## config.mk

```make
export PLATFORM = asap7
export DESIGN_NAME = vend_txn_ctrl_flat
export DESIGN_NICKNAME = d
export VERILOG_FILES = /design/src/rtl/vend_pkg.sv /design/src/rtl/vend_txn_ctrl_if.sv /design/src/rtl/vend_credit_acc.sv /design/src/rtl/vend_txn_ctrl.sv /design/src/flat_wrapper.sv
export SDC_FILE = /design/constraint.sdc
export NUM_CORES = 1
export LEC_CHECK = 0
export ABC_AREA = 1
export BUFFER_PORTS_ARGS = -buffer_cell BUFx2_ASAP7_75t_R
export CAP_MARGIN = 20
export CORE_MARGIN = 2
export CORE_UTILIZATION = 50
export CORNER = BC
export DETAILED_ROUTE_END_ITERATION = 16
export PLACE_DENSITY = 0.81
export SLEW_MARGIN = 20
export SYNTH_ARGS = -nofsm -noshare
export SYNTH_HDL_FRONTEND = slang
export SYNTH_SLANG_ARGS = --single-unit
```

## constraint.sdc

```tcl
# times in ps, capacitances in fF
create_clock -name clk -period 510 [get_ports clk]
set_input_delay 25.5 -clock clk [delete_from_list [all_inputs] [get_ports clk]]
set_output_delay 25.5 -clock clk [all_outputs]
set_load 0.5 [all_outputs]
```

## src/rtl/vend_pkg.sv

```systemverilog
// Purpose: shared types and default sizes for the vending transaction controller.
// Latency: n/a (declarations only).
// Backpressure: n/a.
package vend_pkg;

    localparam int VEND_ITEM_ADDR_WIDTH = 10;
    localparam int VEND_COIN_WIDTH      = 8;
    localparam int VEND_CREDIT_WIDTH    = 12;
    localparam int VEND_TIMEOUT_CYCLES  = 1000;

    typedef enum logic [2:0] {
        ST_IDLE      = 3'd0,
        ST_PRICE_RD  = 3'd1,
        ST_PRICE_CHK = 3'd2,
        ST_COLLECT   = 3'd3,
        ST_DISPENSE  = 3'd4,
        ST_CHANGE    = 3'd5
    } vend_state_t;

endpackage

```

## src/rtl/vend_txn_ctrl_if.sv

```systemverilog
// Purpose: bundles selection, price RAM, coin, dispense and change signals of vend_txn_ctrl.
// Latency: n/a (wiring only).
// Backpressure: dispense and change use valid/ready; master = controller side, slave = environment.
interface vend_txn_ctrl_if
    import vend_pkg::*;
#(
    parameter int ITEM_ADDR_WIDTH = VEND_ITEM_ADDR_WIDTH,
    parameter int COIN_WIDTH      = VEND_COIN_WIDTH,
    parameter int CREDIT_WIDTH    = VEND_CREDIT_WIDTH
);
    // selection from item_select
    logic [ITEM_ADDR_WIDTH-1:0] item_selected;
    logic                       selection_valid;
    logic                       sel_reject;
    // price RAM
    logic                       price_rd_en;
    logic [ITEM_ADDR_WIDTH-1:0] price_rd_addr;
    logic [CREDIT_WIDTH-1:0]    price_rdata;
    logic                       item_avail;
    // coin acceptor and user
    logic                       coin_valid;
    logic [COIN_WIDTH-1:0]      coin_value;
    logic                       coin_reject;
    logic                       cancel;
    // dispenser handshake
    logic                       dispense_valid;
    logic [ITEM_ADDR_WIDTH-1:0] dispense_item;
    logic                       dispense_ready;
    // change unit handshake
    logic                       change_valid;
    logic [CREDIT_WIDTH-1:0]    change_amount;
    logic                       change_ready;
    // status
    logic                       busy;
    logic                       txn_error;

    modport master (
        input  item_selected, selection_valid, price_rdata, item_avail,
               coin_valid, coin_value, cancel, dispense_ready, change_ready,
        output sel_reject, price_rd_en, price_rd_addr, coin_reject,
               dispense_valid, dispense_item, change_valid, change_amount,
               busy, txn_error
    );

    modport slave (
        output item_selected, selection_valid, price_rdata, item_avail,
               coin_valid, coin_value, cancel, dispense_ready, change_ready,
        input  sel_reject, price_rd_en, price_rd_addr, coin_reject,
               dispense_valid, dispense_item, change_valid, change_amount,
               busy, txn_error
    );

endinterface

```

## src/rtl/vend_credit_acc.sv

```systemverilog
// Purpose: coin credit accumulator with overflow rejection and an idle timeout counter.
// Latency: credit updates on the edge after the coin; o_credit_nxt shows the post-coin value same cycle.
// Backpressure: none; a coin that would overflow is dropped and flagged one cycle later.
// Ports: i_clear zeroes credit/counter; i_enable marks the collect window; o_timeout fires
//        combinationally in the last allowed idle cycle.
module vend_credit_acc
    import vend_pkg::*;
#(
    parameter int COIN_WIDTH     = VEND_COIN_WIDTH,
    parameter int CREDIT_WIDTH   = VEND_CREDIT_WIDTH,
    parameter int TIMEOUT_CYCLES = VEND_TIMEOUT_CYCLES
) (
    input  logic                    clk,
    input  logic                    rstn,
    input  logic                    i_clear,
    input  logic                    i_enable,
    input  logic                    i_coin_valid,
    input  logic [COIN_WIDTH-1:0]   i_coin_value,
    output logic [CREDIT_WIDTH-1:0] o_credit,
    output logic [CREDIT_WIDTH-1:0] o_credit_nxt,
    output logic                    o_overflow_reject,
    output logic                    o_timeout
);
    localparam int CNT_W = $clog2(TIMEOUT_CYCLES + 1);
    localparam logic [CNT_W-1:0] CNT_LAST = CNT_W'(TIMEOUT_CYCLES - 1);
    localparam logic [CNT_W-1:0] CNT_ONE  = CNT_W'(1);

    logic [CREDIT_WIDTH-1:0] r_credit;
    logic [CNT_W-1:0]        r_cnt;
    logic                    r_ovf_rej;
    logic [CREDIT_WIDTH:0]   w_sum;
    logic                    w_coin_ok;

    // one extra bit catches a sum that no longer fits in the credit register
    assign w_sum     = {1'b0, r_credit} + (CREDIT_WIDTH+1)'(i_coin_value);
    assign w_coin_ok = i_enable && i_coin_valid && !w_sum[CREDIT_WIDTH];

    assign o_credit          = r_credit;
    assign o_credit_nxt      = w_coin_ok ? w_sum[CREDIT_WIDTH-1:0] : r_credit;
    assign o_overflow_reject = r_ovf_rej;
    assign o_timeout         = i_enable && !w_coin_ok && (r_cnt == CNT_LAST);

    always_ff @(posedge clk or negedge rstn) begin
        if (!rstn) begin
            r_credit  <= '0;
            r_cnt     <= '0;
            r_ovf_rej <= 1'b0;
        end else begin
            r_ovf_rej <= i_enable && i_coin_valid && w_sum[CREDIT_WIDTH];
            if (i_clear) begin
                r_credit <= '0;
                r_cnt    <= '0;
            end else if (i_enable) begin
                r_credit <= o_credit_nxt;
                if (w_coin_ok) begin
                    r_cnt <= '0;
                end else if (r_cnt != CNT_LAST) begin
                    r_cnt <= r_cnt + CNT_ONE;
                end
            end
        end
    end

endmodule

```

## src/rtl/vend_txn_ctrl.sv

```systemverilog
// Purpose: one-at-a-time vending transaction: price lookup, coin collection, dispense, change/refund.
// Latency: selection to first COLLECT cycle is 3 cycles; reject/error pulses come 1 cycle after the cause.
// Backpressure: dispense/change requests hold valid and payload until ready; selections while busy are rejected.
// Ports: clk/rstn plain; everything else through vend_txn_ctrl_if.master (selection, price RAM,
//        coins, cancel, dispense and change handshakes, busy/txn_error status).
module vend_txn_ctrl
    import vend_pkg::*;
#(
    parameter int ITEM_ADDR_WIDTH = VEND_ITEM_ADDR_WIDTH,
    parameter int COIN_WIDTH      = VEND_COIN_WIDTH,
    parameter int CREDIT_WIDTH    = VEND_CREDIT_WIDTH,
    parameter int TIMEOUT_CYCLES  = VEND_TIMEOUT_CYCLES
) (
    input  logic            clk,
    input  logic            rstn,
    vend_txn_ctrl_if.master bus
);
    vend_state_t                r_state;
    vend_state_t                w_state_nxt;
    logic [ITEM_ADDR_WIDTH-1:0] r_item;
    logic [CREDIT_WIDTH-1:0]    r_price;
    logic [CREDIT_WIDTH-1:0]    r_change;
    logic                       r_sel_rej;
    logic                       r_coin_rej;
    logic                       r_txn_err;

    logic                       w_acc_clear;
    logic                       w_acc_en;
    logic [CREDIT_WIDTH-1:0]    w_credit;
    logic [CREDIT_WIDTH-1:0]    w_credit_nxt;
    logic                       w_ovf_rej;
    logic                       w_timeout;
    logic                       w_price_bad;
    logic                       w_paid;
    logic                       w_refund_req;

    assign w_price_bad  = !bus.item_avail || (bus.price_rdata == '0);
    // exit decisions use the credit including a coin arriving this cycle
    assign w_paid       = (w_credit_nxt >= r_price);
    assign w_refund_req = bus.cancel || w_timeout;
    assign w_acc_en     = (r_state == ST_COLLECT);
    assign w_acc_clear  = (r_state == ST_PRICE_CHK)
                       || ((r_state == ST_DISPENSE) && bus.dispense_ready)
                       || ((r_state == ST_CHANGE) && bus.change_ready);

    vend_credit_acc #(
        .COIN_WIDTH     (COIN_WIDTH),
        .CREDIT_WIDTH   (CREDIT_WIDTH),
        .TIMEOUT_CYCLES (TIMEOUT_CYCLES)
    ) u_credit_acc (
        .clk               (clk),
        .rstn              (rstn),
        .i_clear           (w_acc_clear),
        .i_enable          (w_acc_en),
        .i_coin_valid      (bus.coin_valid),
        .i_coin_value      (bus.coin_value),
        .o_credit          (w_credit),
        .o_credit_nxt      (w_credit_nxt),
        .o_overflow_reject (w_ovf_rej),
        .o_timeout         (w_timeout)
    );

    // state register
    always_ff @(posedge clk or negedge rstn) begin
        if (!rstn) begin
            r_state <= ST_IDLE;
        end else begin
            r_state <= w_state_nxt;
        end
    end

    // next-state logic
    always_comb begin
        w_state_nxt = r_state;
        case (r_state)
            ST_IDLE: begin
                if (bus.selection_valid) w_state_nxt = ST_PRICE_RD;
            end
            ST_PRICE_RD: begin
                w_state_nxt = ST_PRICE_CHK;
            end
            ST_PRICE_CHK: begin
                w_state_nxt = w_price_bad ? ST_IDLE : ST_COLLECT;
            end
            ST_COLLECT: begin
                if (w_paid) begin
                    w_state_nxt = ST_DISPENSE;
                end else if (w_refund_req) begin
                    // nothing to return when no coin was ever credited
                    w_state_nxt = (w_credit_nxt != '0) ? ST_CHANGE : ST_IDLE;
                end
            end
            ST_DISPENSE: begin
                if (bus.dispense_ready) begin
                    w_state_nxt = (w_credit != r_price) ? ST_CHANGE : ST_IDLE;
                end
            end
            ST_CHANGE: begin
                if (bus.change_ready) w_state_nxt = ST_IDLE;
            end
            default: w_state_nxt = ST_IDLE;
        endcase
    end

    // transaction datapath and one-cycle status pulses
    always_ff @(posedge clk or negedge rstn) begin
        if (!rstn) begin
            r_item     <= '0;
            r_price    <= '0;
            r_change   <= '0;
            r_sel_rej  <= 1'b0;
            r_coin_rej <= 1'b0;
            r_txn_err  <= 1'b0;
        end else begin
            r_sel_rej  <= bus.selection_valid && (r_state != ST_IDLE);
            r_coin_rej <= bus.coin_valid && (r_state != ST_COLLECT);
            r_txn_err  <= (r_state == ST_PRICE_CHK) && w_price_bad;

            if ((r_state == ST_IDLE) && bus.selection_valid) begin
                r_item <= bus.item_selected;
            end
            if (r_state == ST_PRICE_CHK) begin
                r_price <= bus.price_rdata;
            end
            if ((r_state == ST_COLLECT) && !w_paid && w_refund_req) begin
                r_change <= w_credit_nxt;
            end else if ((r_state == ST_DISPENSE) && bus.dispense_ready) begin
                // only reached with credit >= price, so no underflow
                r_change <= w_credit - r_price;
            end
        end
    end

    // outputs decoded from state and registered pulses
    always_comb begin
        bus.price_rd_en    = 1'b0;
        bus.price_rd_addr  = '0;
        bus.dispense_valid = 1'b0;
        bus.dispense_item  = '0;
        bus.change_valid   = 1'b0;
        bus.change_amount  = '0;
        bus.busy           = (r_state != ST_IDLE);
        bus.sel_reject     = r_sel_rej;
        bus.coin_reject    = r_coin_rej || w_ovf_rej;
        bus.txn_error      = r_txn_err;
        case (r_state)
            ST_PRICE_RD: begin
                bus.price_rd_en   = 1'b1;
                bus.price_rd_addr = r_item;
            end
            ST_DISPENSE: begin
                bus.dispense_valid = 1'b1;
                bus.dispense_item  = r_item;
            end
            ST_CHANGE: begin
                bus.change_valid  = 1'b1;
                bus.change_amount = r_change;
            end
            default: ;
        endcase
    end

endmodule

```

## src/flat_wrapper.sv

```systemverilog
// flat-port wrapper written by rule: the top's interface ports become plain ports
module vend_txn_ctrl_flat import vend_pkg::*;
#(
    parameter int ITEM_ADDR_WIDTH = VEND_ITEM_ADDR_WIDTH,
    parameter int COIN_WIDTH      = VEND_COIN_WIDTH,
    parameter int CREDIT_WIDTH    = VEND_CREDIT_WIDTH,
    parameter int TIMEOUT_CYCLES  = VEND_TIMEOUT_CYCLES
)
  (clk, rstn, bus_item_selected, bus_selection_valid, bus_price_rdata, bus_item_avail, bus_coin_valid, bus_coin_value, bus_cancel, bus_dispense_ready, bus_change_ready, bus_sel_reject, bus_price_rd_en, bus_price_rd_addr, bus_coin_reject, bus_dispense_valid, bus_dispense_item, bus_change_valid, bus_change_amount, bus_busy, bus_txn_error);
  vend_txn_ctrl_if #(.ITEM_ADDR_WIDTH(ITEM_ADDR_WIDTH), .COIN_WIDTH(COIN_WIDTH), .CREDIT_WIDTH(CREDIT_WIDTH)) bus_i ();
  input  logic clk;
  input  logic rstn;
  input wire logic [$bits(bus_i.item_selected)-1:0] bus_item_selected;
  input wire logic [$bits(bus_i.selection_valid)-1:0] bus_selection_valid;
  input wire logic [$bits(bus_i.price_rdata)-1:0] bus_price_rdata;
  input wire logic [$bits(bus_i.item_avail)-1:0] bus_item_avail;
  input wire logic [$bits(bus_i.coin_valid)-1:0] bus_coin_valid;
  input wire logic [$bits(bus_i.coin_value)-1:0] bus_coin_value;
  input wire logic [$bits(bus_i.cancel)-1:0] bus_cancel;
  input wire logic [$bits(bus_i.dispense_ready)-1:0] bus_dispense_ready;
  input wire logic [$bits(bus_i.change_ready)-1:0] bus_change_ready;
  output wire logic [$bits(bus_i.sel_reject)-1:0] bus_sel_reject;
  output wire logic [$bits(bus_i.price_rd_en)-1:0] bus_price_rd_en;
  output wire logic [$bits(bus_i.price_rd_addr)-1:0] bus_price_rd_addr;
  output wire logic [$bits(bus_i.coin_reject)-1:0] bus_coin_reject;
  output wire logic [$bits(bus_i.dispense_valid)-1:0] bus_dispense_valid;
  output wire logic [$bits(bus_i.dispense_item)-1:0] bus_dispense_item;
  output wire logic [$bits(bus_i.change_valid)-1:0] bus_change_valid;
  output wire logic [$bits(bus_i.change_amount)-1:0] bus_change_amount;
  output wire logic [$bits(bus_i.busy)-1:0] bus_busy;
  output wire logic [$bits(bus_i.txn_error)-1:0] bus_txn_error;
  assign bus_i.item_selected = bus_item_selected;
  assign bus_i.selection_valid = bus_selection_valid;
  assign bus_i.price_rdata = bus_price_rdata;
  assign bus_i.item_avail = bus_item_avail;
  assign bus_i.coin_valid = bus_coin_valid;
  assign bus_i.coin_value = bus_coin_value;
  assign bus_i.cancel = bus_cancel;
  assign bus_i.dispense_ready = bus_dispense_ready;
  assign bus_i.change_ready = bus_change_ready;
  assign bus_sel_reject = bus_i.sel_reject;
  assign bus_price_rd_en = bus_i.price_rd_en;
  assign bus_price_rd_addr = bus_i.price_rd_addr;
  assign bus_coin_reject = bus_i.coin_reject;
  assign bus_dispense_valid = bus_i.dispense_valid;
  assign bus_dispense_item = bus_i.dispense_item;
  assign bus_change_valid = bus_i.change_valid;
  assign bus_change_amount = bus_i.change_amount;
  assign bus_busy = bus_i.busy;
  assign bus_txn_error = bus_i.txn_error;
  vend_txn_ctrl #(.ITEM_ADDR_WIDTH(ITEM_ADDR_WIDTH), .COIN_WIDTH(COIN_WIDTH), .CREDIT_WIDTH(CREDIT_WIDTH), .TIMEOUT_CYCLES(TIMEOUT_CYCLES)) u_core (.clk(clk), .rstn(rstn), .bus(bus_i));
endmodule
```

# Word-level counts from Yosys, hierarchy flattened
# Index checks and enable logic that the tools add are counted.
[totals] register_bits=63 out_inout_bits=39 wordCells=82
[classes] n_addsub=3 magnitude_cmp=1 n_eq_ne=13 mux=24 reduce_logical=31
[op_table] operator="two-way mux 12 bit" n=6
[op_table] operator="two-way mux 10 bit" n=6
[op_table] operator="two-way mux 3 bit" n=7
[op_table] operator="case mux 3 bit (6 select lines)" n=1
[op_table] operator="adder 12 x 8 -> 13 bit" n=1
[op_table] operator="logical AND 1 bit" n=13
[op_table] operator="greater-or-equal comparator 12 bit" n=1
[op_table] operator="logical NOT 12 bit" n=1
[op_table] operator="!= test 12 bit" n=1
[op_table] operator="nonzero test 12 bit" n=1
[op_table] operator="subtractor 12 bit" n=1
[op_table] operator="adder 10 x 1 -> 10 bit, second input constant" n=1
[op_table] operator="== test 10 bit, second input constant" n=1
[op_table] operator="!= test 10 bit, second input constant" n=1
[op_table] operator="== test 3 x 2 -> 1 bit, second input constant" n=2
[op_table] operator="== test 3 bit, second input constant" n=2
[op_table] operator="!= test 2 bit, second input constant" n=3
[op_table] operator="nonzero test 3 bit" n=2
[op_table] operator="logical OR 1 bit" n=5
[op_table] operator="logical NOT 1 bit" n=4
[op_table] operator="AND reduction 4 bit" n=1
[op_table] operator="nonzero test 2 bit" n=2
[op_table] operator="== test 3 x 1 -> 1 bit, second input constant" n=1
[op_table] operator="logical NOT 3 bit" n=1
[op_table] operator="5 further kinds" n=7

# Depth between registers and ports, before layout
# Gate-level depths: netlist (run 1).
[depth] ltp_word=10 ltp_mapped=20 mapped_depth_nobuf=19

# Hierarchy
# From an unflattened synthesis (run 1), not the netlist that was laid out.
[unflattened] cells_unflattened=699 area_unflattened_um2=88.865
[modules_own_cells] mod="vend_txn_ctrl" instances=1 cells_each=454 area_each_um2=55.885
[modules_own_cells] mod="vend_credit_acc" instances=1 cells_each=245 area_each_um2=32.980

# Least setup slack after synthesis (run 1)
# OpenSTA, ideal clock, no wires.
[synth_timing] path_kind="register to register" startpoint="reg u_core.u_credit_acc.r_credit[1] (netlist: u_core.u_credit_acc.o_credit[1])" endpoint="reg u_core.r_change[1]" setup_time_ps=15.1 t_arrival_ps=379.1 t_required_ps=494.9 setup_slack_ps=115.9 path_stages_with_launch=20 path_buffers=2 cell_sequence="DFFASRHQNx1 -> BUFx2 -> INVx1 -> FAx1 -> INVx1 -> NAND2x1 -> AOI21x1 -> AOI21x1 -> OAI21x1 -> BUFx6f -> NAND2x1 -> AOI21x1 -> NOR2x1 -> NOR2x1 -> AOI21x1 -> NOR3x1 -> NOR3x2 -> AOI21x1 -> NAND2x1 -> NAND2x1"
[synth_via] elab_chain_cells=9 elab_cells_between_ends=16
[synth_lines] element="start, declared" line_no="vend_credit_acc.sv:28" text="logic [CREDIT_WIDTH-1:0] r_credit;"
[synth_lines] element="start signal, assigned" line_no="vend_credit_acc.sv:54" text="r_credit <= o_credit_nxt;"
[synth_lines] element="adder 12 x 8 -> 13 bit" line_no="vend_credit_acc.sv:35" text="assign w_sum = {1'b0, r_credit} + (CREDIT_WIDTH+1)'(i_coin_value);"
[synth_lines] element="logical NOT 1 bit" line_no="vend_credit_acc.sv:36" text="assign w_coin_ok = i_enable && i_coin_valid && !w_sum[CREDIT_WIDTH];"
[synth_lines] element="logical AND 1 bit" line_no="vend_credit_acc.sv:36"
[synth_lines] element="two-way mux 12 bit or logical NOT 1 bit (tied branches)" line_no="vend_credit_acc.sv:39, vend_credit_acc.sv:41"
[synth_lines] element="greater-or-equal comparator 12 bit or logical AND 1 bit (tied branches)" line_no="vend_txn_ctrl.sv:39, vend_credit_acc.sv:41"
[synth_lines] element="logical NOT 1 bit or logical AND 1 bit (tied branches)" line_no="vend_txn_ctrl.sv:125, vend_credit_acc.sv:41"
[synth_lines] element="logical AND 1 bit or logical OR 1 bit (tied branches)" line_no="vend_txn_ctrl.sv:125, vend_txn_ctrl.sv:40"
[synth_lines] element="logical AND 1 bit" line_no="vend_txn_ctrl.sv:125" text="if ((r_state == ST_COLLECT) && !w_paid && w_refund_req) begin"
[synth_lines] element="two-way mux 12 bit or nonzero test 2 bit (tied branches)"
[synth_lines] element="end signal, assigned" line_no="vend_txn_ctrl.sv:126" text="r_change <= w_credit_nxt;"
[synth_lines] element="end signal, assigned" line_no="vend_txn_ctrl.sv:129" text="r_change <= w_credit - r_price;"
[synth_lines] element="end, declared" line_no="vend_txn_ctrl.sv:22" text="logic [CREDIT_WIDTH-1:0] r_change;"
# Parallel ways exist; a longest one is shown, timed or not. The select of a mux whose other input is x is not followed.
# A chain may end at the register's enable or synchronous reset.

# Worst setup path after layout (run 1)
[layout_timing] startpoint="reg u_core.u_credit_acc.r_credit[1] (netlist: u_core.u_credit_acc.o_credit[1])" endpoint="reg u_core.r_change[3]"
# The elaborated chain is that of the path after synthesis.

==> flow_summary.json, run 1 <==
{
  "routabilityCongestion": 0.607,
  "ir_drop_v": 0.00342,
  "finalClockSkew_ps": 2.97,
  "ant_nets": 0,
  "wl_m4_um": 180,
  "synth_area_leader_cell": "DFFASRHQNx1",
  "fmax_mhz": 2310,
  "via_count": 6026,
  "rsz0062_at_grt": "no",
  "cp.arrival_ps": 467,
  "path_common_cell": "NAND2x1",
  "n_antenna_cell": 0,
  "synth_area_um2": 82.6,
  "first_global_vias": 5499,
  "slew_headroom_pct": 30.5,
  "num_rows": 47,
  "synthCells": 692,
  "grt_first_pass_wirelength_um": 2750,
  "drt-wirelength-per-cell_um": 1.80,
  "synth_cell_types": 41,
  "clkLatencyLatePin_ps": 48,
  "drt-initial-drc-count": 166,
  "ctsRootBufferMaster": "BUFx4",
  "syn_to_final_growth_pct": 15.9,
  "numCtsBuffers": 9,
  "required_ps": 544,
  "start_kind": "register",
  "dp_hpwl_um": 1400,
  "die_height_um": 16.9,
  "overflow": 0,
  "cts_tree": "built",
  "cts_buffer_depth": 2,
  "port-buffer-count": 76,
  "clock-sinks": 63,
  "finalNetCount": 894,
  "drt_pass1_iterations": 4,
  "slowest_delay_ps": 65,
  "power.leakage_nw": 53.2,
  "synthDominantCellAreaShare_pct": 28.9,
  "vias_per_cell": 6.34,
  "io_pins": 77,
  "yosys_warnings": 1,
  "synth_seq_cells": 63,
  "setup_viol": 0,
  "drc": 0,
  "crit_type": "register to register",
  "endpoint_kind": "register",
  "final.period_utilization_pct": 84.9,
  "ys_seq_area_share_pct": 28.9,
  "worstMarginPinSlew_ps": 222,
  "grt.total_usage_pct": 7.49,
  "tns_ps": 0,
  "maxCapViolCount": 0,
  "power_density_nw_per_um2": 15100,
  "synth_area_leaders": "DFFASRHQNx1 29%, NOR2x1 10%, NAND2x1 8.9%, AOI21x1 6.2%, OAI21x1 5.8%",
  "critPathBufInv": 3,
  "cp_max_fo": 17,
  "slowest_stage": "DFFASRHQNx1",
  "die_area_um2": 284,
  "dp_cells": 902,
  "hold_path.class": "input pin to register",
  "final_cell_mix": "109 x BUFx2, 106 x INVx1, 98 x NOR2x1",
  "maxSlewViolCount": 0,
  "cp_top_family": "simple AND/OR/NAND/NOR gates",
  "start_util_pct": 50.8,
  "route.m3.wl_um": 796,
  "final_common_cell": "BUFx2",
  "drive_above_1_share_pct": 28.6,
  "fp.dieW_um": 16.9,
  "core_um2": 162,
  "grt_start_max_net_pins": 64,
  "cts.hold.buffers_added": 27,
  "syn_avg_cell_area_um2": 0.119,
  "htreeDepth": 3,
  "fin_cells": 951,
  "period_minus_slack_ps": 433,
  "clkSlewWorstSetupHoldPaths_ps": 18,
  "crit_chain": "INVx1 -> FAx1 -> INVx1 -> NAND2x1 -> AOI21x1 -> AOI21x1 -> OAI21x1 -> BUFx3 -> NAND2x2 -> NAND2x1 -> XOR2x2 -> NOR2x1 -> NAND2x1 -> NOR3x1 -> NOR3x2 -> AOI21x1 -> NAND2x1 -> NAND2x1",
  "wl_m2_um": 697,
  "status": "finished, final reports clean",
  "hold_violations": 0,
  "cts.repair.resized": 0,
  "postCtsSetupBuffers": 0,
  "routed_wl_um": 1720
}
area by class of cell:
type	instances	area, um2
Tie cell	63	2.76
Sequential cell	63	23.9
Inverter	110	4.87
Fill cell	880	66.7
Timing Repair Buffer	112	8.21
Tap cell	94	2.74
Multi-Input combinational cell	493	51.6
Clock buffer	10	1.15
Clock inverter	6	0.510
final timing paths:
| kind | start | end | slack, ps | cells past startpoint |
|---|---|---|---|---|
| worst min-delay path | bus_price_rdata[8] | u_core.r_price[8]$_DFFE_PN0P_ | 2 | 3 |
| min in group asynchronous | rstn | u_core.r_item[8]$_DFFE_PN0P_ | 11 | 1 |
| max in group asynchronous | rstn | u_core.u_credit_acc.o_credit[4]$_DFFE_PN0P_ | 445 | 1 |
| worst max register to register | u_core.u_credit_acc.o_credit[1]$_DFFE_PN0P_ | u_core.r_change[3]$_DFFE_PN0P_ | 77 | 18 |
| worst min register to register | u_core.r_change[4]$_DFFE_PN0P_ | u_core.r_change[4]$_DFFE_PN0P_ | 49 | 3 |
| worst max-delay path | u_core.u_credit_acc.o_credit[1]$_DFFE_PN0P_ | u_core.r_change[3]$_DFFE_PN0P_ | 77 | 18 |
layer usage:
layer / global-route usage, % / vias up / share of wire, %
M6: 0 / 0 / 0
M3: 14.4 / 337 / 46
M1: - / 2427 / -
M7: 0 / - / 0
M4: 2.05 / 39 / 10
M2: 18.1 / 3223 / 41
M5: 1.80 / 0 / 2.5
tightest hold or removal path, delay by kind of cell:
| kind | cells | cell delay, ps |
|---|---|---|
| AOI/OAI and AO/OA | 1 | 14 |
| buffers and inverters | 2 | 23 |
cells in the mapped netlist (all sizes together):
| cell type | count |
|---|---|
| OR3 | 1 |
| OAI22 | 1 |
| AO32 | 4 |
| NAND3 | 8 |
| FA | 4 |
| TIEHI | 1 |
| OR4 | 2 |
| BUF | 25 |
| AOI22 | 2 |
| INV | 110 |
| OAI21 | 41 |
| AO21 | 40 |
| OA22 | 2 |
| AOI21 | 44 |
| AND2 | 50 |
| XNOR2 | 14 |
| AND4 | 4 |
| NAND2 | 92 |
| OR5 | 1 |
| AO221 | 1 |
| OA21 | 10 |
| OA211 | 3 |
| NOR2 | 101 |
| OR2 | 1 |
| DFFASRHQN | 63 |
| MAJ | 1 |
| NOR3 | 7 |
| AND5 | 1 |
| AND3 | 38 |
| XOR2 | 20 |
registers in the layout, summed over array words and instances (netlist names):
signal,flops
u_core.bus.txn_error,1
u_core.u_credit_acc.r_cnt,10
u_core.bus.sel_reject,1
u_core.r_state,3
u_core.r_item,10
u_core.u_credit_acc.o_overflow_reject,1
u_core.r_coin_rej,1
u_core.r_price,12
u_core.u_credit_acc.o_credit,12
u_core.r_change,12
where the power goes:
part	internal, W	switching, W	total [W]
combinational	0.000409	0.000543	0.000952
sequential	0.000260	0.0000887	0.000348
clock	0.0000625	0.0000776	0.000140
total	0.000732	0.000709	0.00144
metrics by stage:
step | util (%) | area (um2) | total power, W | worst slack [ps] | hold slack, ps
6_report | 58.9 | 95.7 | 0.00144 | 77.1 | 1.68
3_5_place_dp | 56.4 | 91.6 | 0.00130 | 83.6 | 41.4
3_3_place_gp | 56.4 | 91.6 | 0.00129 | 88.8 | 41.2
5_1_grt | 58.9 | 95.7 | 0.00150 | 60.1 | 0.0231
2_1_floorplan | - | 85.3 | 0.00120 | 116 | 8.60
4_1_cts | 58.7 | 95.3 | 0.00144 | 79.8 | 0.0773
cell families after synthesis:
family / synth area share, %
buffers and inverters: 8.56
other: 0.0530
XOR/XNOR: 6.64
AO/OA/AOI/OAI: 19.5
flip-flops: 28.9
adder cells (fa/ha/maj): 1.15
AND/OR/NAND/NOR: 35.2
Power figures use the tool's default switching activity.
==> run 2: changes to the inputs <==
==> constraint.sdc (replaced) <==
# times in ps, capacitances in fF
create_clock -name clk -period 440 [get_ports clk]
set_input_delay 22 -clock clk [delete_from_list [all_inputs] [get_ports clk]]
set_output_delay 22 -clock clk [all_outputs]
set_load 0.5 [all_outputs]
==> flow_summary.json, run 2 (synthesized netlist as in run 1, its figures left out) <==
{
  "r2r_slack_ps": 34,
  "numCtsBuffers": 9,
  "grt_start_max_net_pins": 64,
  "grt_first_pass_wirelength_um": 2780,
  "period_minus_slack_ps": 406,
  "critPathLaunch": "u_core.u_credit_acc.o_credit[6]$_DFFE_PN0P_",
  "fmax_mhz": 2460,
  "drt-wirelength-per-cell_um": 1.79,
  "endpoint_kind": "register",
  "routed_wl_um": 1730,
  "cp_max_fo": 8,
  "required_ps": 475,
  "ctsRootBufferMaster": "BUFx4",
  "multi_input_area_um2": 51.6,
  "routabilityCongestion": 0.601,
  "slowest_delay_ps": 71,
  "hold_path.class": "input pin to register",
  "critPathBufInv": 2,
  "dp_hpwl_um": 1420,
  "worstMarginPinSlew_ps": 222,
  "cp_top_family": "compound AO/OA/AOI/OAI gates",
  "cts.repair.resized": 0,
  "maxCapViolCount": 0,
  "fp.dieW_um": 16.9,
  "io_pins": 77,
  "crit_type": "register to register",
  "endpoint": "u_core.r_change[1]$_DFFE_PN0P_",
  "final.period_utilization_pct": 92.3,
  "rr_worst_depth": 17,
  "die_height_um": 16.9,
  "slowest_stage": "DFFASRHQNx1",
  "clock-sinks": 63,
  "num_rows": 47,
  "final_common_cell": "BUFx2",
  "crit-reg2reg-launch": "u_core.u_credit_acc.o_credit[6]$_DFFE_PN0P_",
  "port-buffer-count": 76,
  "timing.rr.end": "u_core.r_change[1]$_DFFE_PN0P_",
  "clkSlewWorstSetupHoldPaths_ps": 19,
  "crit_chain": "INVx2 -> NAND2x1 -> OAI21x1 -> AOI21x1 -> OAI21x1 -> AOI21x1 -> BUFx3 -> AOI21x1 -> NOR2x1 -> OAI21x1 -> NOR2x1 -> NAND2x2 -> NOR3x1 -> NOR3x2 -> AOI21x1 -> NAND2x1 -> NAND2x1",
  "cts.hold.buffers_added": 41,
  "layout_setup_ws_ps": 33.9,
  "slew_headroom_pct": 30.6,
  "ant_nets": 0,
  "start_util_pct": 50.8,
  "cts_tree": "built",
  "core_um2": 162,
  "hold_violations": 0,
  "n_antenna_cell": 0,
  "drive_above_1_share_pct": 29.8,
  "tns_ps": 0,
  "drt-initial-drc-count": 107,
  "setup_viol": 0,
  "first_global_vias": 5495,
  "grt.total_usage_pct": 7.56,
  "clkLatencyLatePin_ps": 49,
  "die_area_um2": 284,
  "syn_to_final_growth_pct": 17.2,
  "power_density_nw_per_um2": 17300,
  "register_area_um2": 23.9,
  "cp.arrival_ps": 441,
  "drt_pass1_iterations": 3,
  "finalClockSkew_ps": 4.08,
  "maxSlewViolCount": 0,
  "via_count": 6083,
  "overflow": 0,
  "rsz0062_at_grt": "no",
  "cp.depth": 17,
  "dp_slack_ps": 40.8,
  "power.leakage_nw": 54.2,
  "postCtsSetupBuffers": 0,
  "vias_per_cell": 6.30,
  "cts_buffer_depth": 2,
  "start_kind": "register",
  "path_common_cell": "AOI21x1",
  "fillers": 877,
  "htreeDepth": 3,
  "finalNetCount": 909,
  "ir_drop_v": 0.00369,
  "status": "finished, final reports clean",
  "whs_ps": 4.64,
  "drc": 0,
  "final_cell_mix": "117 x BUFx2, 106 x INVx1, 98 x NOR2x1"
}
-- run 2: cell count changes in the layout (fill, tap and decap cells not counted), sizes merged --
cell and change:
INV +1, BUF +14
-- run 2: tightest hold or removal path: cells and delay by family --
kind | cells | cell delay [ps]
AND/OR/NAND/NOR | 1 | 7
buffers and inverters | 2 | 22
AO/OA/AOI/OAI | 1 | 15
-- run 2: through the flow --
| step | power, W | util (%) | cell area, um2 | cells |
|---|---|---|---|---|
| after floorplan | 0.00139 | - | 85.3 | 754 |
| after global placement | 0.00151 | 56.8 | 92.2 | 909 |
| after detailed placement | 0.00152 | 56.8 | 92.2 | 909 |
| after CTS | 0.00168 | 59.6 | 96.8 | 966 |
| after global routing | 0.00175 | 59.6 | 96.8 | 966 |
| final | 0.00168 | 59.6 | 96.8 | 966 |
-- run 2: worst min-delay path by stage --
| stage | startpoint | to | depth (start not counted) |
|---|---|---|---|
| after floorplan | rstn | u_core.bus.sel_reject$_DFF_PN0_ | 0 |
| after global routing | bus_item_selected[8] | u_core.r_item[8]$_DFFE_PN0P_ | 4 |
| after CTS | bus_item_avail | u_core.bus.txn_error$_DFF_PN0_ | 4 |
| final | bus_item_avail | u_core.bus.txn_error$_DFF_PN0_ | 4 |
| after global placement | bus_price_rdata[10] | u_core.r_price[10]$_DFFE_PN0P_ | 2 |
| after detailed placement | bus_price_rdata[6] | u_core.r_price[6]$_DFFE_PN0P_ | 2 |
-- run 2: power by group --
part / leakage [nW] / switching, W / internal, W
registers: 6.93 / 0.0000929 / 0.000301
clock network: 1.19 / 0.0000951 / 0.0000601
logic: 46.1 / 0.000646 / 0.000482
total: 54.2 / 0.000834 / 0.000843
-- run 2: area by class of cell --
type | count | share of cell area (%)
clock buffer | 9 | 0.949
timing repair buffer | 127 | 9.71
inverter | 110 | 5.03
tie | 63 | 2.85
clock inverter | 7 | 0.678
sequential | 63 | 24.7
multi-input combinational | 493 | 53.3
tap | 94 | 2.83
-- run 2: routing by layer --
layer  vias to the layer above  wire (um)  part of all wire, %  track usage [%]
M1                        2456          -                    -                -
M5                           0         54                  3.1             2.21
M6                           0          0                    0                0
M7                           -          0                    0                0
M4                          44        206                   12             2.42
M2                        3236        681                   39             18.3
M3                         347        785                   45             14.0
==> run 3: changes to the inputs <==
--- a/config.mk
+++ b/config.mk
@@ -12,7 +12,7 @@
 export CORE_UTILIZATION = 50
 export CORNER = BC
 export DETAILED_ROUTE_END_ITERATION = 16
-export PLACE_DENSITY = 0.81
+export PLACE_DENSITY = 0.74
 export SLEW_MARGIN = 20
 export SYNTH_ARGS = -nofsm -noshare
 export SYNTH_HDL_FRONTEND = slang
==> flow_summary.json, run 3 (synthesized netlist as in run 1, its figures left out) <==
{
  "status": "finished, final reports clean",
  "cts_buffer_depth": 2,
  "numCtsBuffers": 9,
  "htreeDepth": 3,
  "slew_headroom_pct": 31.4,
  "tns_ps": 0,
  "n_antenna_cell": 0,
  "overflow": 0,
  "finalNetCount": 908,
  "cts.hold.buffers_added": 39,
  "seqPwrFrac_pct": 22.9,
  "rr_worst_depth": 17,
  "period_minus_slack_ps": 411,
  "slowest_delay_ps": 70,
  "maxCapViolCount": 0,
  "io_pins": 77,
  "grt.total_usage_pct": 8.08,
  "power_frac_clock_pct": 10.3,
  "final_cell_mix": "116 x BUFx2, 106 x INVx1, 98 x NOR2x1",
  "clkSlewWorstSetupHoldPaths_ps": 18,
  "intPower_w": 0.000872,
  "core_um2": 162,
  "r2r_slack_ps": 29,
  "slowest_stage": "DFFASRHQNx1",
  "first_global_vias": 5950,
  "cts_tree": "built",
  "maxUsedRoutingLayer": "M5",
  "syn_to_final_growth_pct": 17.5,
  "num_rows": 47,
  "vias_per_cell": 6.45,
  "drt_pass1_iterations": 4,
  "start_util_pct": 50.8,
  "grt_first_pass_wirelength_um": 2960,
  "drc": 0,
  "rsz0062_at_grt": "no",
  "die_height_um": 16.9,
  "dp_hpwl_um": 1500,
  "via_count": 6228,
  "grt_start_max_net_pins": 64,
  "wl_m2_um": 692,
  "maxSlewViolCount": 0,
  "power_density_nw_per_um2": 17600,
  "cts.repair.resized": 0,
  "port-buffer-count": 76,
  "final.period_utilization_pct": 93.3,
  "worstMarginPinSlew_ps": 220,
  "routabilityCongestion": 0.609,
  "cp.arrival_ps": 444,
  "clock-sinks": 63,
  "wl_m4_um": 175,
  "crit_chain": "INVx2 -> NAND2x1 -> OAI21x1 -> AOI21x1 -> OAI21x1 -> AOI21x1 -> NAND2x1 -> OAI21x1 -> XNOR2x1 -> NOR2x2 -> NAND2x2 -> NOR2x1 -> NOR2x1 -> NAND3x2 -> NOR2x2 -> NOR2x1 -> AOI21x1",
  "hold_violations": 0,
  "swShare_pct": 48.9,
  "timing.rr.end": "u_core.r_change[10]$_DFFE_PN0P_",
  "p_switching_w": 0.000835,
  "drt-wirelength-per-cell_um": 1.91,
  "setup_viol": 0,
  "power.leakage_nw": 54.6,
  "placed_area_um2": 92.3,
  "fmax_mhz": 2440,
  "drt-initial-drc-count": 191,
  "hold_path.class": "input pin to register",
  "postCtsSetupBuffers": 0,
  "start_kind": "register",
  "clkLatencyLatePin_ps": 48,
  "fp.dieW_um": 16.9,
  "endpoint_kind": "register",
  "routed_wl_um": 1840,
  "die_area_um2": 284,
  "ant_nets": 0,
  "critPathLaunch": "u_core.u_credit_acc.o_credit[6]$_DFFE_PN0P_",
  "final_common_cell": "BUFx2",
  "drive_above_1_share_pct": 29.7,
  "cp_max_fo": 10,
  "crit_type": "register to register",
  "endpoint": "u_core.r_change[10]$_DFFE_PN0P_",
  "ctsRootBufferMaster": "BUFx4",
  "required_ps": 473,
  "crit-reg2reg-launch": "u_core.u_credit_acc.o_credit[6]$_DFFE_PN0P_",
  "fin_area_um2": 97.1,
  "ir_drop_v": 0.00395,
  "route.m3.wl_um": 902,
  "finalClockSkew_ps": 3.14,
  "pwr-share-comb_pct": 66.8
}
==> run 3: power groups by stage <==
stage          combinational, W  sequential (W)  clock (W)
6_report                0.00114        0.000392   0.000175
3_3_place_gp            0.00111        0.000395          0
5_1_grt                 0.00119        0.000397   0.000187
3_5_place_dp            0.00113        0.000397          0
4_1_cts                 0.00114        0.000391   0.000178
2_1_floorplan           0.00102        0.000361          0
==> run 3: cell type report <==
type,count,area (um2)
fill,858,65.3
tap,94,2.74
clock inverter,5,0.452
timing repair buffer,126,9.39
sequential,63,23.9
inverter,110,4.87
clock buffer,11,1.39
tie,63,2.76
multi-input combinational,493,51.6
==> run 3: worst min-delay path by stage <==
stage	start	to	slack [ps]	cells past startpoint
global route	bus_dispense_ready	u_core.r_change[1]$_DFFE_PN0P_	2	4
global placement	bus_coin_valid	u_core.r_coin_rej$_DFF_PN0_	37	2
detailed placement	bus_coin_valid	u_core.r_coin_rej$_DFF_PN0_	37	2
CTS	bus_selection_valid	u_core.bus.sel_reject$_DFF_PN0_	0.2	2
floorplan	rstn	u_core.bus.sel_reject$_DFF_PN0_	5	0
finish	bus_dispense_ready	u_core.r_change[2]$_DFFE_PN0P_	5	4
==> run 3: critical path, delay by kind of cell (launching register included) <==
family	cells	cell delay (ps)
XOR/XNOR	1	24
flip-flops	1	70
buffers and inverters	1	20
AO/OA/AOI/OAI	6	129
AND/OR/NAND/NOR	9	146
==> run 3: routing by layer <==
layer	GRT usage, %	vias up
M3	16.4	345
M6	0	0
M1	-	2453
M7	0	-
M2	18.2	3375
M4	2.29	55
M5	2.24	0
==> run 3: per-stage QoR <==
step | total power, W | instances | util, % | hold WS [ps] | setup WS [ps]
global placement | 0.00151 | 909 | 56.8 | 37.2 | 39.9
CTS | 0.00171 | 964 | 59.7 | 0.213 | 30.2
floorplan | 0.00139 | 754 | - | 5.10 | 45.9
detailed placement | 0.00152 | 909 | 56.8 | 37.3 | 33.2
global route | 0.00178 | 965 | 59.8 | 1.73 | 11.8
finish | 0.00171 | 965 | 59.8 | 4.60 | 29.5
